`src/rtl/pipe_pkg.sv`:
```
// rtl/pipe_pkg.sv - shared select encoding, stage tag type and helpers for pipe_fwd_ctrl
package pipe_pkg;

  // Widest register address a tag slot can carry; narrower REG_AW values are zero-extended.
  localparam int TAG_AW = 8;

  typedef enum logic [1:0] {
    FWD_RF    = 2'b00,
    FWD_MEMWB = 2'b01,
    FWD_EXMEM = 2'b10
  } fwd_sel_e;

  typedef struct packed {
    logic              valid;
    logic              regwrite;
    logic              memread;
    logic [TAG_AW-1:0] dest;
  } stage_tag_t;

  localparam stage_tag_t BUBBLE = stage_tag_t'('0);

  function automatic logic is_writer(input stage_tag_t t);
    return t.valid & t.regwrite & (t.dest != '0);
  endfunction

endpackage

```
`src/rtl/fwd_stage_reg.sv`:
```
// rtl/fwd_stage_reg.sv - one pipeline tag slot with hold, bubble-insert and load
module fwd_stage_reg
  import pipe_pkg::*;
(
  input  logic       clk,
  input  logic       rst_n,
  input  logic       i_hold,
  input  logic       i_bubble,
  input  stage_tag_t i_d,
  output stage_tag_t o_q
);

  stage_tag_t r_q;

  always_ff @(posedge clk or negedge rst_n) begin
    if (!rst_n) begin
      r_q <= BUBBLE;
    end else if (!i_hold) begin
      r_q <= i_bubble ? BUBBLE : i_d;
    end
  end

  assign o_q = r_q;

endmodule

```
`src/rtl/pipe_fwd_ctrl.sv`:
```
// rtl/pipe_fwd_ctrl.sv - registered forwarding / load-use hazard controller for the 5-stage pipe
// Optional feature: define FWD_WB_BYPASS_EN to drive id_wb_bypass from the MEM/WB slot.
module pipe_fwd_ctrl
  import pipe_pkg::*;
#(
  parameter int REG_AW  = 4,
  parameter int NUM_SRC = 2,
  parameter int CNT_W   = 16
) (
  input  logic                      clk,
  input  logic                      rst_n,
  input  logic                      pipe_hold,
  input  logic                      ex_flush,
  input  logic                      id_valid,
  input  logic                      id_regwrite,
  input  logic                      id_memread,
  input  logic [REG_AW-1:0]         id_regdest,
  input  logic [NUM_SRC*REG_AW-1:0] id_src,
  input  logic [NUM_SRC-1:0]        id_src_used,
  output logic [2*NUM_SRC-1:0]      ex_fwd_sel,
  output logic                      stall_id,
  output logic [NUM_SRC-1:0]        id_wb_bypass,
  output logic [CNT_W-1:0]          stall_cnt
);

  stage_tag_t           w_id_tag;
  stage_tag_t           w_idex;
  stage_tag_t           w_exmem;
  stage_tag_t           w_memwb;
  logic [NUM_SRC-1:0]   w_match_idex;
  logic [NUM_SRC-1:0]   w_match_exmem;
  logic [NUM_SRC-1:0]   w_match_memwb;
  logic [2*NUM_SRC-1:0] w_sel_next;
  logic                 w_kill;
  logic [2*NUM_SRC-1:0] r_ex_fwd_sel;
  logic [CNT_W-1:0]     r_stall_cnt;

  function automatic logic src_match(input stage_tag_t t, input logic [REG_AW-1:0] src,
                                     input logic used);
    return used & is_writer(t) & (t.dest == TAG_AW'(src));
  endfunction

  always_comb begin
    w_match_idex  = '0;
    w_match_exmem = '0;
    w_match_memwb = '0;
    for (int i = 0; i < NUM_SRC; i++) begin
      w_match_idex[i]  = src_match(w_idex,  id_src[i*REG_AW +: REG_AW], id_src_used[i]);
      w_match_exmem[i] = src_match(w_exmem, id_src[i*REG_AW +: REG_AW], id_src_used[i]);
      w_match_memwb[i] = src_match(w_memwb, id_src[i*REG_AW +: REG_AW], id_src_used[i]);
    end
  end

  assign stall_id = id_valid & ~ex_flush & w_idex.memread & (|w_match_idex);

  // Any of these puts a bubble into ID/EX and a regfile select into EX.
  assign w_kill = ex_flush | stall_id | ~id_valid;

  always_comb begin
    w_sel_next = '0;
    for (int i = 0; i < NUM_SRC; i++) begin
      if (w_kill)
        w_sel_next[2*i +: 2] = FWD_RF;
      else if (w_match_idex[i])
        w_sel_next[2*i +: 2] = FWD_EXMEM;
      else if (w_match_exmem[i])
        w_sel_next[2*i +: 2] = FWD_MEMWB;
      else
        w_sel_next[2*i +: 2] = FWD_RF;
    end
  end

  always_comb begin
    w_id_tag          = BUBBLE;
    w_id_tag.valid    = id_valid;
    w_id_tag.regwrite = id_valid & id_regwrite;
    w_id_tag.memread  = id_valid & id_memread;
    w_id_tag.dest     = id_valid ? TAG_AW'(id_regdest) : '0;
  end

  fwd_stage_reg u_idex (
    .clk      (clk),
    .rst_n    (rst_n),
    .i_hold   (pipe_hold),
    .i_bubble (w_kill),
    .i_d      (w_id_tag),
    .o_q      (w_idex)
  );

  fwd_stage_reg u_exmem (
    .clk      (clk),
    .rst_n    (rst_n),
    .i_hold   (pipe_hold),
    .i_bubble (1'b0),
    .i_d      (w_idex),
    .o_q      (w_exmem)
  );

  fwd_stage_reg u_memwb (
    .clk      (clk),
    .rst_n    (rst_n),
    .i_hold   (pipe_hold),
    .i_bubble (1'b0),
    .i_d      (w_exmem),
    .o_q      (w_memwb)
  );

  always_ff @(posedge clk or negedge rst_n) begin
    if (!rst_n) begin
      r_ex_fwd_sel <= '0;
      r_stall_cnt  <= '0;
    end else if (!pipe_hold) begin
      r_ex_fwd_sel <= w_sel_next;
      if (stall_id && (r_stall_cnt != '1))
        r_stall_cnt <= r_stall_cnt + CNT_W'(1);
    end
  end

  assign ex_fwd_sel = r_ex_fwd_sel;
  assign stall_cnt  = r_stall_cnt;

`ifdef FWD_WB_BYPASS_EN
  assign id_wb_bypass = w_match_memwb & {NUM_SRC{id_valid}};

  logic w_unused;
  assign w_unused = ^{w_exmem.memread, w_memwb.memread};
`else
  assign id_wb_bypass = '0;

  logic w_unused;
  assign w_unused = ^{w_exmem.memread, w_memwb.memread, w_match_memwb};
`endif

endmodule
```
`config.mk`:
```
export PLATFORM = ihp-sg13g2
export DESIGN_NAME = pipe_fwd_ctrl
export DESIGN_NICKNAME = d
export VERILOG_FILES = /design/src/rtl/pipe_pkg.sv /design/src/rtl/fwd_stage_reg.sv /design/src/rtl/pipe_fwd_ctrl.sv
export SDC_FILE = /design/constraint.sdc
export NUM_CORES = 1
export LEC_CHECK = 0
export BUFFER_PORTS_ARGS = -buffer_cell sg13g2_buf_1
export CORE_MARGIN = 24
export CORE_UTILIZATION = 30
export CTS_CLUSTER_DIAMETER = 40
export DETAILED_ROUTE_END_ITERATION = 7
export PLACE_DENSITY = 0.6
export SYNTH_ARGS = -nofsm -noshare
export SYNTH_HDL_FRONTEND = slang
export SYNTH_SLANG_ARGS = --single-unit
```
`constraint.sdc`:
```
create_clock -name clk -period 1.45 [get_ports clk]
set_input_delay 0 -clock clk [delete_from_list [all_inputs] [get_ports clk]]
set_output_delay 0 -clock clk [all_outputs]
set_load 0.05 [all_outputs]
```
==> qor.txt, run 1 <==
Final Routed Wirelength - 6.668 mm
post-route ant nets - 0
Metal4 WL - 67 um
fmax - 736.8 MHz
RSZ-0062 raised after global routing - no
# IOs - 44
largest cells by area after synthesis - dfrbpq_1 (49%), xor2_1 (9.6%), nand2_1 (7.0%)
Detailed Routing Iterations Pass 1 - 4
Die Footprint - 0.02351 mm2
die width - 153.3 um
CTS Sinks - 33
TritonCTS buffer count - 9
via count - 1,483
share of post-route cells with drive strength above 1 - 0.1089
Gate Count Post-Synth - 182
fin nets - 273
Clock H-tree levels - 3
antenna cells - 0
Worst EP arrival - 1.46 ns
most used flip-flop cell after synthesis - dfrbpq_1
dpl ws - 0.1133 ns
Worst-path clk slew - 0.04 ns
area delta synth->final - 19.24%
CP startpoint kind - flop
relative slew slack - 0.8905
kind of critical path - flop to flop
top routing layer used - Metal4
Syn Area/Cell - 18.29 um2
share of the synthesized area in the top cell type - 0.4856
most frequent cells after synthesis - dfrbpq_1 (33), nand2_1 (32), xor2_1 (22)
vias in the first global route - 1,592
initial core utilization - 0.3103
Initial DRC Count - 83
Max Cap Violations - 0
HPWL Detailed - 5.257 mm
worst-path cell chain - xor2_1 -> nor3_2 -> a22oi_1 -> buf_1 -> buf_4 -> buf_4 -> nor4_2 -> xor2_1
hold crit path type - input pin to flop
CTS Root Cell - buf_4
Period minus WS final - 1.357 ns
PD cells - 475.7 mW/mm2
yosys warns - 1
Slew Limit Fails - 0
wl on Metal2 - 3.661 mm
global route overflow - 0
count leader, synth - dfrbpq_1
well tap count - 0
CP max-delay cell - dfrbpq_1
mapped cell area - 0.003329 mm2
Vias/cell - 5.770
Metal3 wire len - 2.940 mm
synthesis-stage register bit count - 33
Clock Tree Buf Depth - 2
Final GP Congestion - 0.4987
clock skew - 0.005085 ns
post-synthesis sequential area ratio - 0.4856
Cell variety after synth - 30
final worst-path setup slack - 0.09271 ns
per-cell routed wire length - 25.95 um
DRC - 0
CTS tree - built
worst-margin pin slew - 0.2745 ns
status - finished, final reports clean
final clock period utilization by the worst path - 0.9361
Critical Path Fanout Max - 6
Setup TNS - 0 ns
Worst EP required - 1.55 ns
crit-path max cell delay - 0.23 ns
die height - 153.3 um
Port-buffer cells - 41
wire length of the first global-routing pass - 10.45 mm
core area - 0.01073 mm2
max-fanout violation count - 0
largest net degree at the start of global routing - 9
Clk Latency, worst-skew pair - 0.23 ns
critical path capture point type - flop
Fin. Hold Viols - 0
Leakage - 433.7 nW
# setup viols final - 0
worst vdd ir - 3.447 mV
GRT Total Usage - 0.04136
initial antenna violation count - 0
largest area contributor in the netlist - dfrbpq_1
# rows - 27
stage by stage:
step                      hold slack, ns  power [mW]    util  instances  instance area, um2
final                            0.02113       1.888  0.3700        257                3970
after global routing             0.02738       1.960  0.3700        257                3970
after CTS                        0.01946       1.895  0.3667        253                3934
after detailed placement          0.1689       1.409  0.3401        230                3649
after global placement            0.1658       1.407  0.3401        230                3649
after floorplan                  0.09701       1.364       -        183                3337
path summary, 6_finish.rpt:
path	to	from	cells past startpoint	slack, ns
worst min register to register	stall_cnt[9]$_DFFE_PN0P_	stall_cnt[9]$_DFFE_PN0P_	1	0.29
worst max-delay path	stall_cnt[4]$_DFFE_PN0P_	u_idex.o_q[2]$_DFFE_PN0N_	8	0.09
worst max register to register	stall_cnt[4]$_DFFE_PN0P_	u_idex.o_q[2]$_DFFE_PN0N_	8	0.09
worst min-delay path	u_idex.o_q[1]$_DFFE_PN0N_	pipe_hold	3	0.02
min in group asynchronous	u_idex.o_q[9]$_DFFE_PN0N_	rst_n	1	0.04
max in group asynchronous	stall_cnt[13]$_DFFE_PN0P_	rst_n	3	0.97
kinds of logic after synthesis:
family | Yosys count | share of synthesized area
AO/OA/AOI/OAI | 16 | 0.04575
XOR/XNOR | 27 | 0.1177
buffers and inverters | 12 | 0.04087
flip-flops | 33 | 0.4856
multiplexers | 10 | 0.05504
other | 1 | 0.002180
AND/OR/NAND/NOR | 83 | 0.2529
metal layers:
| layer | vias to the layer above | global-route usage |
|---|---|---|
| Metal1 | 803 | - |
| Metal2 | 664 | 0.1082 |
| Metal3 | 16 | 0.06244 |
| Metal4 | 0 | 0 |
| Metal5 | - | 0 |
final cells by class:
type / count / area [um2]
clock inverters: 7 / 38.10
multi-input cells: 136 / 1577
tie cells: 2 / 14.52
clock buffers: 9 / 130.6
flip-flops and latches: 33 / 1617
inverters: 3 / 16.33
repair buffers: 67 / 577.0
fillers: 707 / 6759
where the power goes:
part           internal, mW  switching (mW)  total, mW
sequential             1.26          0.0176       1.27
combinational        0.0654          0.0721      0.138
clock                 0.242           0.236      0.478
total                  1.56           0.326       1.89
layout by cell type, fill, tap and decap left out:
cell            n
nand2_1        32
tielo           2
mux2_2          1
or2_1           1
nor3_2          3
inv_1          10
nor4_1         10
nand2b_2        1
buf_1          54
dfrbpq_1       33
and2_1          3
a21o_1          1
nor2_1          2
a21oi_1         1
nor3_1          6
nand3_1         5
and4_1          3
buf_4          12
mux2_1          9
xnor2_1         5
nor4_2          6
nand4_1         6
a22oi_1         2
o21ai_1        12
nand2b_1        2
or4_1           1
buf_2           3
or2_2           2
xor2_1         22
dlygate4sd3_1   7
sequential cells by signal, summed over array words and instances (netlist names):
name	cells
u_exmem.o_q	6
ex_fwd_sel	4
u_idex.o_q	7
stall_cnt	16
what timing repair did:
item,in CTS,in global routing
endpoints found under the hold margin,7,0
hold buffers,7,0
pin swaps,0,2
setup buffers,0,4
endpoints found under the setup margin,1,4
gates resized for setup,1,1
critical path: cells and delay by family, from the launching register on:
kind	cells	cell delay, ns
xor+xnor	2	0.26
flops	1	0.23
simple gates	2	0.31
buf+inv	3	0.29
compound gates	1	0.13
Power figures use the tool's default switching activity.
==> run 2: changes to the inputs <==
Settings changed: CAP_MARGIN set to 0, CTS_BUF_LIST set to sg13g2_buf_16.
==> run 2 against run 1 <==
  * Register-to-register slack improved by 0.05 ns
  * Utilization rose by 1.9 points
  * Wire length fell by 0.40%
  * Highest routed layer unchanged
==> qor.txt, run 2 (synthesized netlist as in run 1, its figures left out) <==
initial antenna violation count - 0
Total Power - 2.663 mW
Clock Tree Buf Depth - 2
CTS Root Cell - buf_16
share of post-route cells with drive strength above 1 - 0.1076
area delta synth->final - 25.23%
WP buf/inv - 2
Metal4 WL - 48 um
CTS Sinks - 33
post-route ant nets - 0
die height - 153.3 um
Metal3 wire len - 2.934 mm
clock skew - 0.006645 ns
via count - 1,473
well tap count - 0
R2R Setup Slk - 0.14 ns
max-fanout violation count - 0
worst-path cell chain - xor2_1 -> nor3_2 -> a22oi_1 -> buf_4 -> buf_4 -> nor4_2 -> xor2_1
Initial DRC Count - 69
top routing layer used - Metal4
antenna cells - 0
Final GP Congestion - 0.4987
final clock period utilization by the worst path - 0.9034
Detailed Routing Iterations Pass 1 - 4
r2r startpoint - u_idex.o_q[0]$_DFFE_PN0N_
core area - 0.01073 mm2
CTS tree - built
most frequent cells in the layout - buf_1 (51), dfrbpq_1 (33), nand2_1 (32), xor2_1 (22), o21ai_1 (12)
Worst EP arrival - 1.34 ns
Leakage - 430.4 nW
hold path start - id_regwrite
CP startpoint kind - flop
fmax - 763.4 MHz
initial core utilization - 0.3103
wire length of the first global-routing pass - 10.44 mm
DRC - 0
Layout Utilization - 0.3886
Clk Latency, worst-skew pair - 0.16 ns
# setup viols final - 0
Fin Hold WS - 0.01015 ns
global route overflow - 0
critical path capture point type - flop
CP max-delay cell - dfrbpq_1
worst reg2reg path depth - 7
Period minus WS final - 1.310 ns
wl on Metal2 - 3.659 mm
RSZ-0062 raised after global routing - no
Port-buffer cells - 41
PD cells - 638.6 mW/mm2
Final Cell Area - 0.004169 mm2
most common cell after layout, fill and taps aside - buf_1
HPWL Detailed - 5.257 mm
crit-path max cell delay - 0.23 ns
hold crit path type - input pin to flop
Die Footprint - 0.02351 mm2
worst vdd ir - 6.593 mV
Worst EP required - 1.49 ns
# IOs - 44
Setup TNS - 0 ns
Worst-path clk slew - 0.02 ns
hold path endpoint - u_idex.o_q[9]$_DFFE_PN0N_
GRT Total Usage - 0.04145
largest net degree at the start of global routing - 9
Vias/cell - 5.869
fillers - 684
Clock H-tree levels - 3
number of flip-flops in the largest register - 16
# rows - 27
r2r endpoint - stall_cnt[4]$_DFFE_PN0P_
Placed Area - 0.003649 mm2
Fin. Hold Viols - 0
Max Cap Violations - 0
relative slew slack - 0.8928
per-cell routed wire length - 26.46 um
vias in the first global route - 1,578
hold path depth - 3
fin nets - 267
Final Routed Wirelength - 6.641 mm
die width - 153.3 um
worst-margin pin slew - 0.2689 ns
TritonCTS buffer count - 9
kind of critical path - flop to flop
Critical Path Fanout Max - 6
family with the most delay on the worst path - simple AND/OR/NAND/NOR gates
Slew Limit Fails - 0
status - finished, final reports clean
[run 2: changes by cell type in the layout (fill, tap and decap cells not counted)]
cell,previous run,this run
nor3_2,3,2
nor3_1,6,7
buf_16,0,9
buf_4,12,3
dlygate4sd3_1,7,4
buf_1,54,51
[run 2: per-stage QoR]
stage,setup WS [ns],cells
3_3_place_gp,0.1442,230
4_1_cts,0.05032,250
5_1_grt,0.02653,251
6_report,0.1401,251
2_1_floorplan,0.07258,183
3_5_place_dp,0.1133,230
[run 2: final cells by class]
| type | instances | area (um2) | share of cell area |
|---|---|---|---|
| Timing Repair Buffer | 61 | 506.2 | 0.1214 |
| Tie cell | 2 | 14.52 | 0.003481 |
| Clock inverter | 7 | 38.10 | 0.009138 |
| Multi-Input combinational cell | 136 | 1569 | 0.3764 |
| Clock buffer | 9 | 408.2 | 0.09791 |
| Inverter | 3 | 16.33 | 0.003916 |
| Sequential cell | 33 | 1617 | 0.3877 |
[run 2: timing repair]
action                                  4_1_cts  5_1_grt
endpoints found under the hold margin         4        0
endpoints found under the setup margin        0        2
setup buffers                                 0        1
hold buffers                                  4        0
resized for setup                             0        1
[run 2: worst reg2reg max path: stages (launching register included)]
cell      delay [ns]
dfrbpq_1        0.23
xor2_1          0.13
nor3_2          0.15
a22oi_1         0.17
buf_4           0.13
buf_4           0.09
nor4_2          0.15
xor2_1          0.13
[run 2: per-layer routing]
layer,global-route usage,vias to the layer above
Metal2,0.1082,663
Metal1,-,796
Metal5,0,-
Metal3,0.06274,14
Metal4,0,0
[run 2: how the worst max path moves through the flow]
stage	startpoint	endpoint	cells after the start
after floorplan	u_idex.o_q[1]$_DFFE_PN0N_	stall_id	6
after global placement	u_idex.o_q[0]$_DFFE_PN0N_	stall_cnt[11]$_DFFE_PN0P_	6
after detailed placement	u_idex.o_q[0]$_DFFE_PN0N_	stall_cnt[4]$_DFFE_PN0P_	7
after CTS	u_idex.o_q[0]$_DFFE_PN0N_	stall_id	6
after global routing	u_idex.o_q[2]$_DFFE_PN0N_	stall_cnt[4]$_DFFE_PN0P_	7
final	u_idex.o_q[0]$_DFFE_PN0N_	stall_cnt[4]$_DFFE_PN0P_	7
[run 2: power breakdown]
part | switching, mW | internal (mW)
Combinational | 0.0694 | 0.0591
Clock | 0.341 | 0.914
Sequential | 0.0176 | 1.26
Total | 0.428 | 2.23
==> run 3: changes to the inputs <==
Settings changed: CORE_UTILIZATION 30 to 45, GPL_TIMING_DRIVEN set to 0, PLACE_DENSITY 0.6 to 0.8.
==> run 3 against run 2 <==
  * Clock skew shrank 0.0041 ns
  * First-iteration DRC count grew 1.4%
  * Sequential share of layout area shrank 0.64 points
  * Largest cell class unchanged
  * Combinational power grew 9%
  * Non-clock buffer count grew 3
  * Maximum frequency shrank 4.3%
  * Setup slack lost 0.058 ns
  * Global-route usage grew 1.3 points
  * Utilization grew 21 points
  * Wire length grew 1.7%
  * Highest routed layer unchanged
  * Sequential power is essentially flat
  * Via count grew 1.4%
==> qor.txt, run 3 (synthesized netlist as in run 1, its figures left out) <==
Max Cap Violations - 0
HPWL Detailed - 5.179 mm
fin nets - 270
Final GP Congestion - 0.4978
clock skew - 0.002518 ns
r2r endpoint - u_idex.o_q[1]$_DFFE_PN0N_
most common cell after layout, fill and taps aside - buf_1
fillers - 360
Initial DRC Count - 70
Placed Area - 0.003721 mm2
PD cells - 626.7 mW/mm2
hold path depth - 3
Fin. Hold Viols - 0
Worst-path clk slew - 0.02 ns
critical path capture point type - flop
final clock period utilization by the worst path - 0.9437
well tap count - 0
vias in the first global route - 1,583
Layout Utilization - 0.5960
die width - 134.0 um
# setup viols final - 0
Worst EP required - 1.47 ns
via count - 1,493
GRT Total Usage - 0.05484
wl on Metal2 - 3.701 mm
status - finished, final reports clean
core area - 0.007145 mm2
RSZ-0062 raised after global routing - no
initial core utilization - 0.4660
number of flip-flops in the largest register - 16
per-cell routed wire length - 26.60 um
CTS Root Cell - buf_16
CTS tree - built
worst vdd ir - 3.408 mV
hold path start - id_regdest[0]
Detailed Routing Iterations Pass 1 - 4
Clock Tree Buf Depth - 2
# rows - 22
Slew Limit Fails - 0
area delta synth->final - 27.90%
Metal4 WL - 219 um
Clk Latency, worst-skew pair - 0.16 ns
global route overflow - 0
worst-margin pin slew - 0.2532 ns
largest net degree at the start of global routing - 9
hold_buf cts - 0
fmax - 730.8 MHz
Port-buffer cells - 41
Clock H-tree levels - 3
relative slew slack - 0.8990
kind of critical path - flop to flop
DRC - 0
Final Routed Wirelength - 6.756 mm
r2r startpoint - u_idex.o_q[1]$_DFFE_PN0N_
# IOs - 44
CTS Sinks - 33
hold crit path type - input pin to flop
max-fanout violation count - 0
top routing layer used - Metal4
Die Footprint - 0.01796 mm2
Metal3 wire len - 2.835 mm
share of post-route cells with drive strength above 1 - 0.1457
dpl ws - -0.2157 ns
worst reg2reg path depth - 10
die height - 134.0 um
Final Cell Area - 0.004258 mm2
Worst EP arrival - 1.39 ns
R2R Setup Slk - 0.08 ns
Leakage - 211.6 nW
most frequent cells in the layout - buf_1 (54), nand2_1 (32), dfrbpq_1 (29), xor2_1 (22), o21ai_1 (12)
Period minus WS final - 1.368 ns
antenna cells - 0
initial antenna violation count - 0
post-route ant nets - 0
TritonCTS buffer count - 9
hold path endpoint - u_idex.o_q[0]$_DFFE_PN0N_
Vias/cell - 5.878
CP startpoint kind - flop
wire length of the first global-routing pass - 10.51 mm
final worst-path setup slack - 0.08166 ns
Critical Path Fanout Max - 8
==> run 3: worst max path at each step <==
stage,from,end,slack [ns]
floorplan,u_idex.o_q[1]$_DFFE_PN0N_,stall_id,0.07
global placement,stall_cnt[0]$_DFFE_PN0P_,stall_cnt[13]$_DFFE_PN0P_,0.17
detailed placement,u_idex.o_q[2]$_DFFE_PN0N_,u_idex.o_q[1]$_DFFE_PN0N_,-0.22
CTS,u_idex.o_q[8]$_DFFE_PN0N_,stall_id,0.01
global route,u_idex.o_q[3]$_DFFE_PN0N_,stall_id,0.004
finish,u_idex.o_q[1]$_DFFE_PN0N_,u_idex.o_q[1]$_DFFE_PN0N_,0.08
==> run 3: stage by stage <==
stage	TNS (ns)	total power [mW]	hold WS, ns	instances
after floorplan	0	1.364	0.09701	183
after global placement	0	1.407	0.1671	224
after detailed placement	-2.294	1.419	0.1739	236
after CTS	0	2.674	0.0004553	254
after global routing	0	2.729	0.007034	254
final	0	2.669	0.01275	254
==> run 3: metal layers <==
metal   global-route usage  vias up
Metal1                   -      802
Metal2              0.1420      655
Metal3             0.08257       36
Metal4            0.002084        0
Metal5                   0        -
==> run 3: power breakdown <==
part           switching [mW]  internal (mW)
registers              0.0174           1.26
clock network           0.335          0.914
logic                  0.0767         0.0626
==> run 3: what timing repair did <==
item / 4_1_cts / 5_1_grt
pin swaps: 3 / 2
endpoints found under the setup margin: 14 / 14
setup buffers: 2 / 0
gates resized for setup: 12 / 3
hold endpoints to repair: 0 / 0
==> run 3: cell type report <==
class,instances,area [um2],area share
sequential,33,1624,0.3813
multi-input combinational,136,1588,0.3728
timing repair buffer,55,450.0,0.1057
clock buffer,9,408.2,0.09587
buffer,9,119.8,0.02812
clock inverter,7,38.10,0.008948
inverter,3,16.33,0.003835
tie,2,14.52,0.003409
==> run 3: critical path: stages (launching register included) <==
cell      delay [ns]
dfrbpq_2        0.22
xor2_1          0.15
nor3_2          0.07
a22oi_1         0.10
buf_4           0.12
buf_4           0.12
buf_16          0.08
buf_4           0.11
nor3_2          0.06
buf_8           0.10
o21ai_1         0.10
